[src/rtl/mips_pkg.sv]
// mips_pkg: shared state encodings, instruction field constants, control
// codes and the per-state Moore control table for the multicycle controller.
package mips_pkg;

  typedef enum logic [3:0] {
    S_IDLE     = 4'd0,
    S_FETCH    = 4'd1,
    S_DECODE   = 4'd2,
    S_EXEC_R   = 4'd3,
    S_EXEC_I   = 4'd4,
    S_WB_R     = 4'd5,
    S_WB_I     = 4'd6,
    S_MEM_ADDR = 4'd7,
    S_MEM_RD   = 4'd8,
    S_MEM_WB   = 4'd9,
    S_MEM_WR   = 4'd10,
    S_BRANCH   = 4'd11,
    S_JUMP     = 4'd12,
    S_HALT     = 4'd13
  } state_t;

  localparam logic [5:0] OP_RTYPE = 6'h00;
  localparam logic [5:0] OP_LW    = 6'h23;
  localparam logic [5:0] OP_SW    = 6'h2B;
  localparam logic [5:0] OP_BEQ   = 6'h04;
  localparam logic [5:0] OP_ADDI  = 6'h08;
  localparam logic [5:0] OP_J     = 6'h02;

  localparam logic [5:0] FN_ADD = 6'h20;
  localparam logic [5:0] FN_SUB = 6'h22;
  localparam logic [5:0] FN_AND = 6'h24;
  localparam logic [5:0] FN_OR  = 6'h25;
  localparam logic [5:0] FN_SLT = 6'h2A;

  localparam logic [2:0] ALU_ADD = 3'b000;
  localparam logic [2:0] ALU_SUB = 3'b001;
  localparam logic [2:0] ALU_AND = 3'b010;
  localparam logic [2:0] ALU_OR  = 3'b011;
  localparam logic [2:0] ALU_SLT = 3'b100;

  localparam logic [1:0] SRCB_REG     = 2'b00;
  localparam logic [1:0] SRCB_FOUR    = 2'b01;
  localparam logic [1:0] SRCB_IMM     = 2'b10;
  localparam logic [1:0] SRCB_IMM_SH2 = 2'b11;

  localparam logic [1:0] PCSRC_ALU    = 2'b00;
  localparam logic [1:0] PCSRC_ALUOUT = 2'b01;
  localparam logic [1:0] PCSRC_JUMP   = 2'b10;

  typedef struct packed {
    logic       pcWe;
    logic       irWe;
    logic       memRe;
    logic       memWe;
    logic       iord;
    logic       regWe;
    logic       regDst;
    logic       memToReg;
    logic       aluSrcA;
    logic [1:0] aluSrcB;
    logic [2:0] aluOp;
    logic [1:0] pcSrc;
    logic       instDone;
    logic       halted;
  } ctrl_t;

  // Input-independent control values for each state; BRANCH's PC write
  // enable and EXEC_R's ALU op are patched in by the top level.
  function automatic ctrl_t ctrlFor(input state_t s);
    ctrl_t c;
    c = '0;
    case (s)
      S_FETCH: begin
        c.memRe   = 1'b1;
        c.irWe    = 1'b1;
        c.aluSrcB = SRCB_FOUR;
        c.aluOp   = ALU_ADD;
        c.pcSrc   = PCSRC_ALU;
        c.pcWe    = 1'b1;
      end
      S_DECODE: begin
        c.aluSrcB = SRCB_IMM_SH2;
        c.aluOp   = ALU_ADD;
      end
      S_EXEC_R: begin
        c.aluSrcA = 1'b1;
        c.aluSrcB = SRCB_REG;
      end
      S_EXEC_I, S_MEM_ADDR: begin
        c.aluSrcA = 1'b1;
        c.aluSrcB = SRCB_IMM;
        c.aluOp   = ALU_ADD;
      end
      S_WB_R: begin
        c.regWe    = 1'b1;
        c.regDst   = 1'b1;
        c.instDone = 1'b1;
      end
      S_WB_I: begin
        c.regWe    = 1'b1;
        c.instDone = 1'b1;
      end
      S_MEM_RD: begin
        c.memRe = 1'b1;
        c.iord  = 1'b1;
      end
      S_MEM_WB: begin
        c.regWe    = 1'b1;
        c.memToReg = 1'b1;
        c.instDone = 1'b1;
      end
      S_MEM_WR: begin
        c.memWe    = 1'b1;
        c.iord     = 1'b1;
        c.instDone = 1'b1;
      end
      S_BRANCH: begin
        c.aluSrcA  = 1'b1;
        c.aluSrcB  = SRCB_REG;
        c.aluOp    = ALU_SUB;
        c.pcSrc    = PCSRC_ALUOUT;
        c.instDone = 1'b1;
      end
      S_JUMP: begin
        c.pcSrc    = PCSRC_JUMP;
        c.pcWe     = 1'b1;
        c.instDone = 1'b1;
      end
      S_HALT: begin
        c.halted = 1'b1;
      end
      default: c = '0;
    endcase
    return c;
  endfunction

endpackage

[src/rtl/mips_alu_dec.sv]
// mips_alu_dec: maps an R-type FUNCT field to an ALU operation and flags
// function codes the controller does not implement.
module mips_alu_dec
  import mips_pkg::*;
(
  input  logic [5:0] FUNCT,
  output logic [2:0] ALU_OP,
  output logic       LEGAL
);

  // FUNCT to ALU operation lookup
  always_comb begin
    ALU_OP = ALU_ADD;
    LEGAL  = 1'b1;
    case (FUNCT)
      FN_ADD:  ALU_OP = ALU_ADD;
      FN_SUB:  ALU_OP = ALU_SUB;
      FN_AND:  ALU_OP = ALU_AND;
      FN_OR:   ALU_OP = ALU_OR;
      FN_SLT:  ALU_OP = ALU_SLT;
      default: LEGAL  = 1'b0;
    endcase
  end

endmodule

[src/rtl/mips_mc_ctrl.sv]
// mips_mc_ctrl: multicycle MIPS control unit with free-run and single-step
// modes and a sticky halt on illegal instructions.
module mips_mc_ctrl
  import mips_pkg::*;
(
  input  logic       CLK,
  input  logic       RST,
  input  logic       RUN,
  input  logic       STEP,
  input  logic [5:0] OPCODE,
  input  logic [5:0] FUNCT,
  input  logic       ZERO,
  output logic       PC_WE,
  output logic       IR_WE,
  output logic       MEM_RE,
  output logic       MEM_WE,
  output logic       IORD,
  output logic       REG_WE,
  output logic       REG_DST,
  output logic       MEM_TO_REG,
  output logic       ALU_SRC_A,
  output logic [1:0] ALU_SRC_B,
  output logic [2:0] ALU_OP,
  output logic [1:0] PC_SRC,
  output logic       INST_DONE,
  output logic       HALTED,
  output logic [3:0] STATE
);

  state_t     r_state;
  ctrl_t      r_ctrl;
  state_t     w_next;
  logic [2:0] w_functAluOp;
  logic       w_functLegal;

  mips_alu_dec u_aluDec (
    .FUNCT  (FUNCT),
    .ALU_OP (w_functAluOp),
    .LEGAL  (w_functLegal)
  );

  // Next-state selection; terminal states sample RUN to continue or rest
  always_comb begin
    w_next = r_state;
    case (r_state)
      S_IDLE:     if (RUN || STEP) w_next = S_FETCH;
      S_FETCH:    w_next = S_DECODE;
      S_DECODE: begin
        case (OPCODE)
          OP_RTYPE:     w_next = S_EXEC_R;
          OP_LW, OP_SW: w_next = S_MEM_ADDR;
          OP_BEQ:       w_next = S_BRANCH;
          OP_ADDI:      w_next = S_EXEC_I;
          OP_J:         w_next = S_JUMP;
          default:      w_next = S_HALT;
        endcase
      end
      S_EXEC_R:   w_next = w_functLegal ? S_WB_R : S_HALT;
      S_EXEC_I:   w_next = S_WB_I;
      S_MEM_ADDR: w_next = (OPCODE == OP_LW) ? S_MEM_RD : S_MEM_WR;
      S_MEM_RD:   w_next = S_MEM_WB;
      S_WB_R, S_WB_I, S_MEM_WB, S_MEM_WR, S_BRANCH, S_JUMP:
                  w_next = RUN ? S_FETCH : S_IDLE;
      S_HALT:     w_next = S_HALT;
      default:    w_next = S_IDLE;
    endcase
  end

  // State register with controls registered from the state being entered
  always_ff @(posedge CLK or negedge RST) begin
    if (!RST) begin
      r_state <= S_IDLE;
      r_ctrl  <= '0;
    end else begin
      r_state <= w_next;
      r_ctrl  <= ctrlFor(w_next);
    end
  end

  assign PC_WE      = (r_state == S_BRANCH) ? ZERO : r_ctrl.pcWe;
  assign ALU_OP     = (r_state == S_EXEC_R) ? w_functAluOp : r_ctrl.aluOp;
  assign IR_WE      = r_ctrl.irWe;
  assign MEM_RE     = r_ctrl.memRe;
  assign MEM_WE     = r_ctrl.memWe;
  assign IORD       = r_ctrl.iord;
  assign REG_WE     = r_ctrl.regWe;
  assign REG_DST    = r_ctrl.regDst;
  assign MEM_TO_REG = r_ctrl.memToReg;
  assign ALU_SRC_A  = r_ctrl.aluSrcA;
  assign ALU_SRC_B  = r_ctrl.aluSrcB;
  assign PC_SRC     = r_ctrl.pcSrc;
  assign INST_DONE  = r_ctrl.instDone;
  assign HALTED     = r_ctrl.halted;
  assign STATE      = r_state;

endmodule

[config.mk]
export PLATFORM = ihp-sg13g2
export DESIGN_NAME = mips_mc_ctrl
export DESIGN_NICKNAME = d
export VERILOG_FILES = /design/src/rtl/mips_pkg.sv /design/src/rtl/mips_alu_dec.sv /design/src/rtl/mips_mc_ctrl.sv
export SDC_FILE = /design/constraint.sdc
export NUM_CORES = 1
export LEC_CHECK = 0
export ABC_AREA = 1
export BUFFER_PORTS_ARGS = -buffer_cell sg13g2_buf_4
export CAP_MARGIN = 20
export CORE_UTILIZATION = 40
export CTS_BUF_LIST = sg13g2_buf_4 sg13g2_buf_8
export CTS_CLUSTER_DIAMETER = 150
export DETAILED_ROUTE_END_ITERATION = 8
export GPL_TIMING_DRIVEN = 0
export PLACE_DENSITY = 0.76
export SYNTH_ARGS = -nofsm -noshare
export SYNTH_HDL_FRONTEND = slang
export SYNTH_SLANG_ARGS = --single-unit
[constraint.sdc]
create_clock -name CLK -period 2 [get_ports CLK]
set_clock_uncertainty 0.05 [all_clocks]
set_input_delay 0.1 -clock CLK [delete_from_list [all_inputs] [get_ports CLK]]
set_output_delay 0.1 -clock CLK [all_outputs]
set_load 0.01 [all_outputs]
Word level (Yosys, flattened, before mapping)
Index checks and enable logic that the tools add are counted.
{ "classes": {"n_eq_ne": 36, "mux": 24, "n_reduce_logical": 13} }
{ "ops": {"columns": ["cell", "count"], "rows": [
  ["equality test 4 bit, second input constant", 12],
  ["equality test 6 bit, second input constant", 7],
  ["case mux 4 bit (9 select lines)", 1],
  ["equality test 4 x 3 -> 1 bit, second input constant", 8],
  ["case mux 4 bit (5 select lines)", 1],
  ["equality test 4 x 2 -> 1 bit, second input constant", 4],
  ["two-way mux 1 bit", 15],
  ["case mux 3 bit (4 select lines)", 1],
  ["OR reduction 6 bit", 2],
  ["OR reduction 2 bit", 5],
  ["equality test 4 x 1 -> 1 bit, second input constant", 2],
  ["two-way mux 4 bit", 2],
  ["equality test 6 x 2 -> 1 bit, second input constant", 1],
  ["equality test 6 x 3 -> 1 bit, second input constant", 1],
  ["equality test 6 x 4 -> 1 bit, second input constant", 1],
  ["zero test 6 bit", 1],
  ["case mux 2 bit (3 select lines)", 1],
  ["OR reduction 5 bit", 1],
  ["zero test 4 bit", 1],
  ["case mux 2 bit (2 select lines)", 1],
  ["OR reduction 4 bit", 1],
  ["two-way mux 3 bit", 1],
  ["OR reduction 3 bit", 1],
  ["two-way mux 2 bit", 1],
  ["logical OR 1 bit", 1]
]} }
{ "word_totals": {"regBits": 22, "in_bits": 17, "output_inout_bits": 22, "wordCells": 88} }

Depth between registers and ports, before layout
Gate-level depths: netlist (run 1).
{ "depth": {"depth_word": 8, "ltp_mapped": 12} }

Cells and area by module
Synthesis (run 1) repeated with hierarchy kept, for this count alone.
{ "hier_totals": {"cells_unflattened": 140, "hier_area_um2": 1939.6} }
{ "modules_own_cells": {"columns": ["module", "instances", "cells_each", "area_per_inst_um2", "seq_area_each_um2"], "rows": [
  ["mips_mc_ctrl", 1, 120, 1756.3, 930.8],
  ["mips_alu_dec", 1, 20, 183.3, 0.0]
]} }

Worst setup path before layout (run 1)
Ideal clock, no wire load.
{ "synth_path": {"kind": "reg2reg", "startpoint": "register r_state[0], in the netlist STATE[0]", "endpoint": "register r_ctrl, in the netlist ALU_SRC_B[1]", "setup_time_ns": 0.123, "arrival_ns": 0.956, "required_time_ns": 1.827, "slack_ns": 0.871, "path_stages_with_launch": 11, "n_path_buf": 0, "synth_period_minus_slack_ns": 1.129, "cell_sequence": "dfrbpq_1 > nor2_1 > inv_1 > nor3_1 > inv_1 > nand2_1 > nor3_2 > nand3_1 > inv_1 > nand2_1 > nand3_1"} }
{ "synth_via": {"elab_chain_len": 6} }
{ "synth_rtl": {"columns": ["element", "line_no", "rtl"], "rows": [
  ["start, declared", "mips_mc_ctrl.sv:30", "state_t r_state;"],
  ["start signal, assigned", "mips_mc_ctrl.sv:75", "r_state <= w_next;"],
  ["equality test 4 bit / equality test 4 x 3 -> 1 bit (equally long branches)", "mips_mc_ctrl.sv:45", "case (r_state)"],
  ["OR reduction 6 bit", "mips_mc_ctrl.sv:45", null],
  ["case mux 4 bit (9 select lines) (*)", "mips_mc_ctrl.sv:45", null],
  ["equality test 4 x 3 -> 1 bit", "mips_pkg.sv:72", "case (s)"],
  ["OR reduction 2 bit", "mips_pkg.sv:72", null],
  ["case mux 2 bit (3 select lines) (*)", "mips_pkg.sv:72", null],
  ["end signal, assigned", "mips_mc_ctrl.sv:76", "r_ctrl <= ctrlFor(w_next);"],
  ["end, declared", "mips_mc_ctrl.sv:31", "ctrl_t r_ctrl;"]
]} }
Every way passes the cells marked *; elsewhere a longest branch is shown, timed or not.

Worst setup path in the final report (run 1)
Ends and elaborated chain as after synthesis.

==> impl_metrics.csv, run 1 <==
group,metric,value,unit
status,run_status,"completed",
pwr,p_sw,445,uW
sta,drv_fanout,0,
sta,hold_viol,0,
route,dr.pass1.iters,4,
cts,cts_inserted_buffers,5,
sta,setup_viol,0,
global_route,antenna_found_initial,0,
pwr,netSwitchingFraction,0.293,
route,routed-via-count,954,
route,maxUsedRoutingLayer,"Metal4",
pwr,power_frac_seq,0.505,
cts,cts_tree,"built",
cts,post_cts.repair.setup_buffers,0,
worst_setup_path,worstSetupPathType,"reg2reg",
global_route,overflow,0,
pwr,ir_worst_vdd,0.00371,V
floorplan,num_io_pins,39,
placed_design,place_congestion,0.498,
job,cap_violations,0,
global_route,grt_pass1_wl,6270,um
cts,path_clk_slew,0.04,ns
global_route,gr-usage-all-layers,0.0537,
pwr,power.leakage,0.135,uW
global_route,grt_max_degree,9,
worst_setup_path,crit_top_cell,"inv_1",
route,drc,0,
final_layout,final_nets,199,
yosys,synth_cells,134,
yosys,syn_nets,151,
yosys,syn_area,1920,um^2
floorplan,tap_cells,0,
cts,root_buffer,"buf_4",
sta,setup_tns,0,ns
placed_design,numPortBuffers,38,
placed_design,dp_hpwl,3160,um
final_layout,area_delta_synth_final,34.0,%
pwr,p_clk_frac,0.114,
route,metal4WireLength,59,um
floorplan,die_h,104,um
floorplan,initial_core_util,0.434,
yosys,synth_seq_cells,19,
pwr,combPwrFrac,0.381,
sta,fmax,776,MHz
sta,grt_setup_unrepaired,"no",
yosys,ys_seq_area_frac,0.486,
floorplan,die_area,10900,um^2
sta,setup_ws,0.711,ns
final_layout,nFillCells,238,
cts,cts.sinks,19,
final_layout,largest_register_ffs,4,
sta,worst_slew_pin_slew,0.221,ns
worst_setup_path,slowest_delay,0.27,ns
final_layout,drive_above_1_share,0.392,
min_path,hold_class,"in2reg",
worst_setup_path,crit_fanout,7,
sta,fin_crit_sh,0.645,
worst_setup_path,cp-start-kind,"flop",
worst_setup_path,crit_path_top_delay_cell,"dfrbpq_1",
pwr,power_density,592,nW/um^2
placed_design,pre_cts_ws,0.740,ns
final_layout,regArea,931,um^2
yosys,synth_area_leaders,"dfrbpq_1 (49%), nand2_1 (8.0%), nand3_1 (6.6%), inv_1 (5.4%), nor2_1 (3.8%)",
route,drtIter0Drc,47,
yosys,yosysUniqueCellTypes,19,
route,vias_per_cell,5.27,
worst_setup_path,crit_family,"simple AND/OR/NAND/NOR gates",
worst_setup_path,critPathArrivalTime,1.30,ns
cts,cts_buffer_depth,2,
yosys,synth_top_area_share,0.486,
worst_setup_path,crit_chain,"nor2_1 -> inv_1 -> nor3_1 -> inv_1 -> nand2_1 -> nor3_2 -> nand3_1 -> inv_1 -> nand2_1 -> nand3_1",
floorplan,fp.dieW,104,um
cts,htree_levels,2,
cts,clock_latency,0.18,ns
cts,cts-hold-fix-buffers,0,
route,drt-total-wl,3720,um
floorplan,rows,17,
sta,report.final.slew_viol_count,0,
worst_setup_path,cp_data_required_time,2.01,ns
route,dr_wl_metal3,1630,um
cts,cts_resized,0,
route,routedWlPerCell,20.6,um
route,ant_nets,0,
floorplan,core_area,4410,um^2
worst_setup_path,path_buf_inv,3,
route,drt-metal2-wl,2030,um
final_layout,multi_input_area,809,um^2
sta,min_period,1.29,ns
sta,max_slew_margin,0.912,
worst_setup_path,crit_path_end_kind,"flop",
pwr,internal-power,1080,uW
yosys,yosys_warnings,1,
global_route,grt_pass1_vias,961,
yosys,synth_top_area_cell,"dfrbpq_1",
final_layout,n_antenna_cell,0,
yosys,avgSynthCellArea,14.3,um^2
==> tightest hold or removal path: stages <==
cell     delay (ns)
buf_4          0.06
nor2_2         0.06
nor2b_2        0.05
==> cells by family (layout without fill, tap and decap cells) <==
family                 count (synthesis)  after routing  share of synthesized area
AOI/OAI and AO/OA                      5              5                     0.0265
DFF                                   19             19                      0.486
buffers and inverters                 29             76                     0.0919
and+or+nand+nor                       80             80                      0.386
muxes                                  1              1                    0.00947
==> final timing paths <==
kind	startpoint	end	slack, ns	depth (start not counted)
setup / recovery	STATE[0]	ALU_SRC_B[1]	0.71	10
hold / removal	OPCODE[3]	MEM_WE	0.08	3
setup reg to reg	STATE[0]	ALU_SRC_B[1]	0.71	10
hold reg to reg	STATE[1]	IORD	0.33	2
max in group asynchronous	RST	PC_SRC[1]	1.37	3
min in group asynchronous	RST	IORD	0.24	2
==> area by class of cell <==
class / instances / share of cell area
Sequential cell: 19 / 0.363
Clock buffer: 5 / 0.0283
Inverter: 25 / 0.0572
Timing Repair Buffer: 41 / 0.223
Multi-Input combinational cell: 86 / 0.315
Clock inverter: 1 / 0.00212
Buffer: 4 / 0.0113
==> power by group through the flow <==
stage | clock network [uW] | logic (uW) | registers [uW]
global placement | 0 | 569 | 770
finish | 173 | 580 | 768
global route | 194 | 656 | 777
detailed placement | 0 | 580 | 774
floorplan | 0 | 317 | 781
CTS | 179 | 584 | 768
==> stage by stage <==
stage                     hold slack, ns   util  cells  total power (uW)  area (um^2)
after floorplan                    0.147      -    134              1100         1920
after global placement             0.264  0.559    172              1340         2470
after detailed placement           0.266  0.564    175              1350         2490
after CTS                         0.0733  0.582    181              1530         2570
after global routing              0.0952  0.582    181              1630         2570
final                             0.0766  0.582    181              1520         2570
==> cells in the final DEF, fill, tap and decap left out <==
master    instances
inv_1            20
nand2_2           6
and2_1            2
o21ai_1           4
nor2_1           10
nor2_2            6
nand4_1           1
nor3_2            4
nand3_1          14
buf_4            43
nor2b_1           2
dfrbpq_1         19
nor2b_2           5
buf_1             7
inv_2             6
nand2_1          21
nor3_1            6
nand2b_1          3
a21oi_2           1
mux2_1            1
==> cells in the mapped netlist (all sizes together) <==
cell type / count
nand2b: 3
buf: 4
and2: 2
o21ai: 4
nand4: 1
mux2: 1
inv: 25
dfrbpq: 19
nor3: 10
nor2b: 7
nand2: 27
nor2: 16
nand3: 14
a21oi: 1
==> layer usage <==
layer   vias up  track usage
Metal5        -            0
Metal2      415        0.143
Metal4        0            0
Metal1      524            -
Metal3       15       0.0801
(Power assumes the default switching activity.)
==> inputs of run 2 (changes only) <==
- PLACE_DENSITY: 0.76 -> 0.79
- clock period: 2 -> 1.05 ns (I/O delays scaled with it)
==> run 2 against run 1 <==
Net effect: the run now ends with negative setup slack unresolved; critical path depth did not move; combinational power rose to 2.8 times the previous value; core utilization rose by 7.4 points; count of clock-buffer cells in the layout did not move; critical path type unchanged; largest cell class unchanged; largest power group is now combinational logic.
==> impl_metrics.csv, run 2 (same netlist as run 1, synthesis figures left out) <==
group,metric,value,unit
status,run_status,"complete, but fails checks",
status,violations,"negative setup slack",
final_layout,final_cell_mix,"buf_4 (42), buf_1 (28), inv_1 (19)",
sta,fmax,798,MHz
final_layout,final_nets,227,
floorplan,num_io_pins,39,
job,cap_violations,0,
route,drt-total-wl,4840,um
sta,drv_fanout,0,
cts,htree_levels,2,
final_layout,nFillCells,216,
sta,min_period,1.25,ns
global_route,gr-usage-all-layers,0.0615,
floorplan,fp.dieW,104,um
floorplan,tap_cells,0,
cts,root_buffer,"buf_4",
cts,cts_tree,"built",
route,drtIter0Drc,97,
placed_design,dp_hpwl,3200,um
global_route,grt_pass1_wl,7130,um
global_route,grt_pass1_vias,1041,
floorplan,core_area,4410,um^2
sta,max_slew_margin,0.914,
floorplan,die_h,104,um
placed_design,numPortBuffers,38,
worst_setup_path,r2r_cells,10,
worst_setup_path,crit_path_end_kind,"flop",
floorplan,initial_core_util,0.434,
pwr,ir_worst_vdd,0.0102,V
route,routedWlPerCell,22.9,um
global_route,grt_max_degree,9,
placed_design,place_congestion,0.496,
min_path,min_delay_path_depth,5,
global_route,overflow,0,
sta,fin_crit_sh,1.19,
pwr,power_density,1180,nW/um^2
global_route,antenna_found_initial,0,
pwr,power.leakage,0.119,uW
min_path,hold_class,"in2reg",
final_layout,final_common_cell,"buf_4",
cts,clock_latency,0.19,ns
final_layout,postLayoutCoreUtil,0.657,
route,routed-via-count,1163,
cts,cts-hold-fix-buffers,0,
worst_setup_path,worstSetupPathType,"reg2reg",
cts,cts_inserted_buffers,5,
sta,setup_tns,-1.76,ns
worst_setup_path,critPathArrivalTime,1.25,ns
route,vias_per_cell,5.51,
floorplan,rows,17,
final_layout,n_antenna_cell,0,
worst_setup_path,cp-start-kind,"flop",
cts,cts.sinks,19,
sta,setup_ws,-0.203,ns
sta,hold_viol,0,
worst_setup_path,cp_data_required_time,1.05,ns
final_layout,drive_above_1_share,0.455,
cts,path_clk_slew,0.05,ns
placed_design,placed_cell_area,2500,um^2
sta,worst_slew_pin_slew,0.216,ns
route,ant_nets,0,
sta,report.final.slew_viol_count,0,
floorplan,die_area,10900,um^2
sta,grt_setup_unrepaired,"yes",
route,drc,0,
final_layout,area_delta_synth_final,51.1,%
final_layout,largest_register_ffs,4,
sta,setup_viol,12,
final_layout,fin_area,2900,um^2
route,dr.pass1.iters,4,
cts,cts_buffer_depth,2,
worst_setup_path,crit_fanout,4,
==> run 2: what timing repair did <==
action	CTS	global route
endpoints found under the setup margin	12	18
pin swaps	9	13
resized for setup	6	16
setup buffers	20	10
cloned	0	0
==> run 2: metrics by stage <==
step | total power, uW | setup WS [ns] | hold slack (ns) | instances
floorplan | 2110 | -0.0173 | 0.0995 | 134
global placement | 2570 | -0.141 | 0.217 | 172
detailed placement | 2600 | -0.183 | 0.217 | 175
CTS | 3200 | -0.129 | 0.0881 | 202
global route | 3600 | -0.303 | 0.155 | 211
finish | 3420 | -0.203 | 0.141 | 211
==> run 2: final timing paths <==
check	from	to	slack [ns]
min in group asynchronous	RST	IORD	0.21
max in group asynchronous	RST	STATE[1]	0.45
max reg2reg	STATE[3]	MEM_RE	-0.20
max	STATE[3]	MEM_RE	-0.20
min	OPCODE[2]	STATE[3]	0.14
min reg2reg	STATE[1]	IORD	0.33
==> run 2: area by class of cell <==
class                   count  area (um^2)  share of cell area
plain buffers               4         29.0              0.0100
clock inverters             3         16.3             0.00564
inverters                  25          156              0.0539
flip-flops and latches     19          938               0.324
multi-input cells          86          856               0.296
repair buffers             69          827               0.286
clock buffers               5         72.6              0.0251
==> run 2: power by group <==
part	internal (uW)	switching (uW)	total, uW
sequential	1370	96.2	1470
combinational	775	823	1600
clock	184	168	352
==> run 2: metal layers <==
metal	vias up	routed length, um	global-route usage
Metal4	0	453	0.00812
Metal5	-	0	0
Metal3	70	1780	0.0821
Metal1	582	-	-
Metal2	511	2610	0.168
==> run 2: worst max-delay path, cell delays in order (launching register included) <==
cell and delay [ns]:
dfrbpq_2 0.21, buf_2 0.11, nand4_1 0.05, buf_2 0.09, nand2_2 0.06, nor2_2 0.05, and2_1 0.11, nand3_1 0.10
buf_4 0.11, buf_8 0.07, o21ai_1 0.09
==> inputs of run 3 (changes only) <==
- SETUP_SLACK_MARGIN: default -> 0.4
==> run 3 against run 2 <==
Net effect: maximum frequency up 2.3%; the flow still finishes with violations (negative setup slack); setup slack better by 0.028 ns; final cell count rose by 5.2%; largest power group unchanged; critical path type unchanged.
==> impl_metrics.csv, run 3 (same netlist as run 1, synthesis figures left out) <==
group,metric,value,unit
status,run_status,"complete, but fails checks",
status,violations,"negative setup slack",
placed_design,place_congestion,0.512,
worst_setup_path,crit_path_end_kind,"flop",
cts,path_clk_slew,0.04,ns
pwr,power.leakage,0.117,uW
cts,cts_buffer_depth,2,
sta,min_period,1.22,ns
pwr,power_density,1170,nW/um^2
route,routedWlPerCell,22.8,um
floorplan,core_area,4410,um^2
global_route,grt_max_degree,9,
cts,cts_inserted_buffers,5,
pwr,ir_worst_vdd,0.0122,V
pwr,p_clk_frac,0.098,
cts,cts-hold-fix-buffers,0,
global_route,gr-usage-all-layers,0.0642,
worst_setup_path,cp_data_required_time,1.05,ns
global_route,antenna_found_initial,0,
sta,worst_slew_pin_slew,0.216,ns
worst_setup_path,cp-start-kind,"flop",
sta,fin_crit_sh,1.17,
sta,setup_tns,-1.97,ns
pwr,power_frac_seq,0.408,
route,dr.pass1.iters,4,
final_layout,area_delta_synth_final,59.4,%
pwr,power,3590,uW
min_path,hold_class,"in2reg",
route,drt-total-wl,5070,um
route,drtIter0Drc,79,
sta,grt_setup_unrepaired,"yes",
worst_setup_path,critPathArrivalTime,1.22,ns
floorplan,tap_cells,0,
sta,max_slew_margin,0.914,
route,routed-via-count,1184,
route,drc,0,
cts,htree_levels,2,
pwr,internal-power,2440,uW
floorplan,num_io_pins,39,
route,ant_nets,0,
cts,cts_tree,"built",
sta,hold_viol,0,
placed_design,numPortBuffers,38,
floorplan,rows,17,
floorplan,die_h,104,um
sta,drv_fanout,0,
cts,root_buffer,"buf_4",
worst_setup_path,crit_fanout,6,
pwr,netSwitchingFraction,0.321,
global_route,grt_pass1_wl,7550,um
final_layout,drive_above_1_share,0.482,
floorplan,fp.dieW,104,um
pwr,p_sw,1150,uW
route,vias_per_cell,5.33,
cts,clock_latency,0.19,ns
final_layout,largest_register_ffs,4,
worst_setup_path,worstSetupPathType,"reg2reg",
floorplan,die_area,10900,um^2
final_layout,final_common_cell,"buf_4",
final_layout,final_nets,239,
job,cap_violations,0,
placed_design,dp_hpwl,3280,um
final_layout,n_antenna_cell,0,
global_route,overflow,0,
pwr,combPwrFrac,0.493,
sta,report.final.slew_viol_count,0,
cts,cts.sinks,19,
sta,setup_ws,-0.175,ns
floorplan,initial_core_util,0.434,
sta,setup_viol,15,
sta,fmax,816,MHz
global_route,grt_pass1_vias,1115,
final_layout,final_cell_mix,"buf_4 (39), buf_1 (35), inv_1 (18)",
run 3: path summary, 6_finish.rpt:
| kind | end | from | slack (ns) | depth (start not counted) |
|---|---|---|---|---|
| min in group asynchronous | IORD | RST | 0.23 | 2 |
| max in group asynchronous | REG_DST | RST | 0.47 | 3 |
| setup reg to reg | r_ctrl[17] | STATE[2] | -0.17 | 9 |
| setup / recovery | r_ctrl[17] | STATE[2] | -0.17 | 9 |
| hold reg to reg | MEM_TO_REG | STATE[1] | 0.36 | 3 |
| hold / removal | STATE[3] | OPCODE[2] | 0.15 | 5 |
run 3: per-layer routing:
| metal | track usage | wire length [um] | vias to the layer above |
|---|---|---|---|
| Metal5 | 0 | 0 | - |
| Metal4 | 0 | 271 | 0 |
| Metal3 | 0.0868 | 2000 | 51 |
| Metal2 | 0.183 | 2790 | 529 |
| Metal1 | - | - | 604 |
run 3: repair_timing:
action,CTS,global route
setup buffers,35,5
pin swaps,17,18
endpoints found under the setup margin,23,31
gates resized for setup,16,20
cloned,0,0
run 3: power groups by stage:
| stage | registers [uW] | logic [uW] | clock network [uW] |
|---|---|---|---|
| 6_report | 1460 | 1770 | 352 |
| 3_5_place_dp | 1480 | 1130 | 0 |
| 3_3_place_gp | 1480 | 1090 | 0 |
| 2_1_floorplan | 1500 | 614 | 0 |
| 4_1_cts | 1450 | 1470 | 347 |
| 5_1_grt | 1480 | 1910 | 382 |
run 3: final cells by class:
type                            count  area, um^2
Inverter                           25         156
Clock buffer                        5        72.6
Sequential cell                    19         938
Fill cell                         185        1360
Clock inverter                      2        10.9
Multi-Input combinational cell     86         882
Timing Repair Buffer               81         963
Buffer                              4        30.8
run 3: critical path, cell delays in order, from the launching register on:
cell,delay [ns]
dfrbpq_2,0.22
buf_1,0.08
buf_2,0.07
nand3_1,0.08
nand3_1,0.08
nand3_1,0.18
buf_1,0.11
buf_2,0.09
buf_8,0.08
o21ai_1,0.04
run 3: through the flow:
stage | cells | util | setup slack [ns] | instance area (um^2) | hold slack [ns]
2_1_floorplan | 134 | - | -0.0145 | 1940 | 0.0995
3_5_place_dp | 175 | 0.569 | -0.231 | 2510 | 0.220
5_1_grt | 222 | 0.692 | -0.286 | 3050 | 0.150
6_report | 222 | 0.692 | -0.175 | 3050 | 0.147
3_3_place_gp | 172 | 0.564 | -0.141 | 2490 | 0.218
4_1_cts | 217 | 0.664 | -0.105 | 2930 | 0.0913
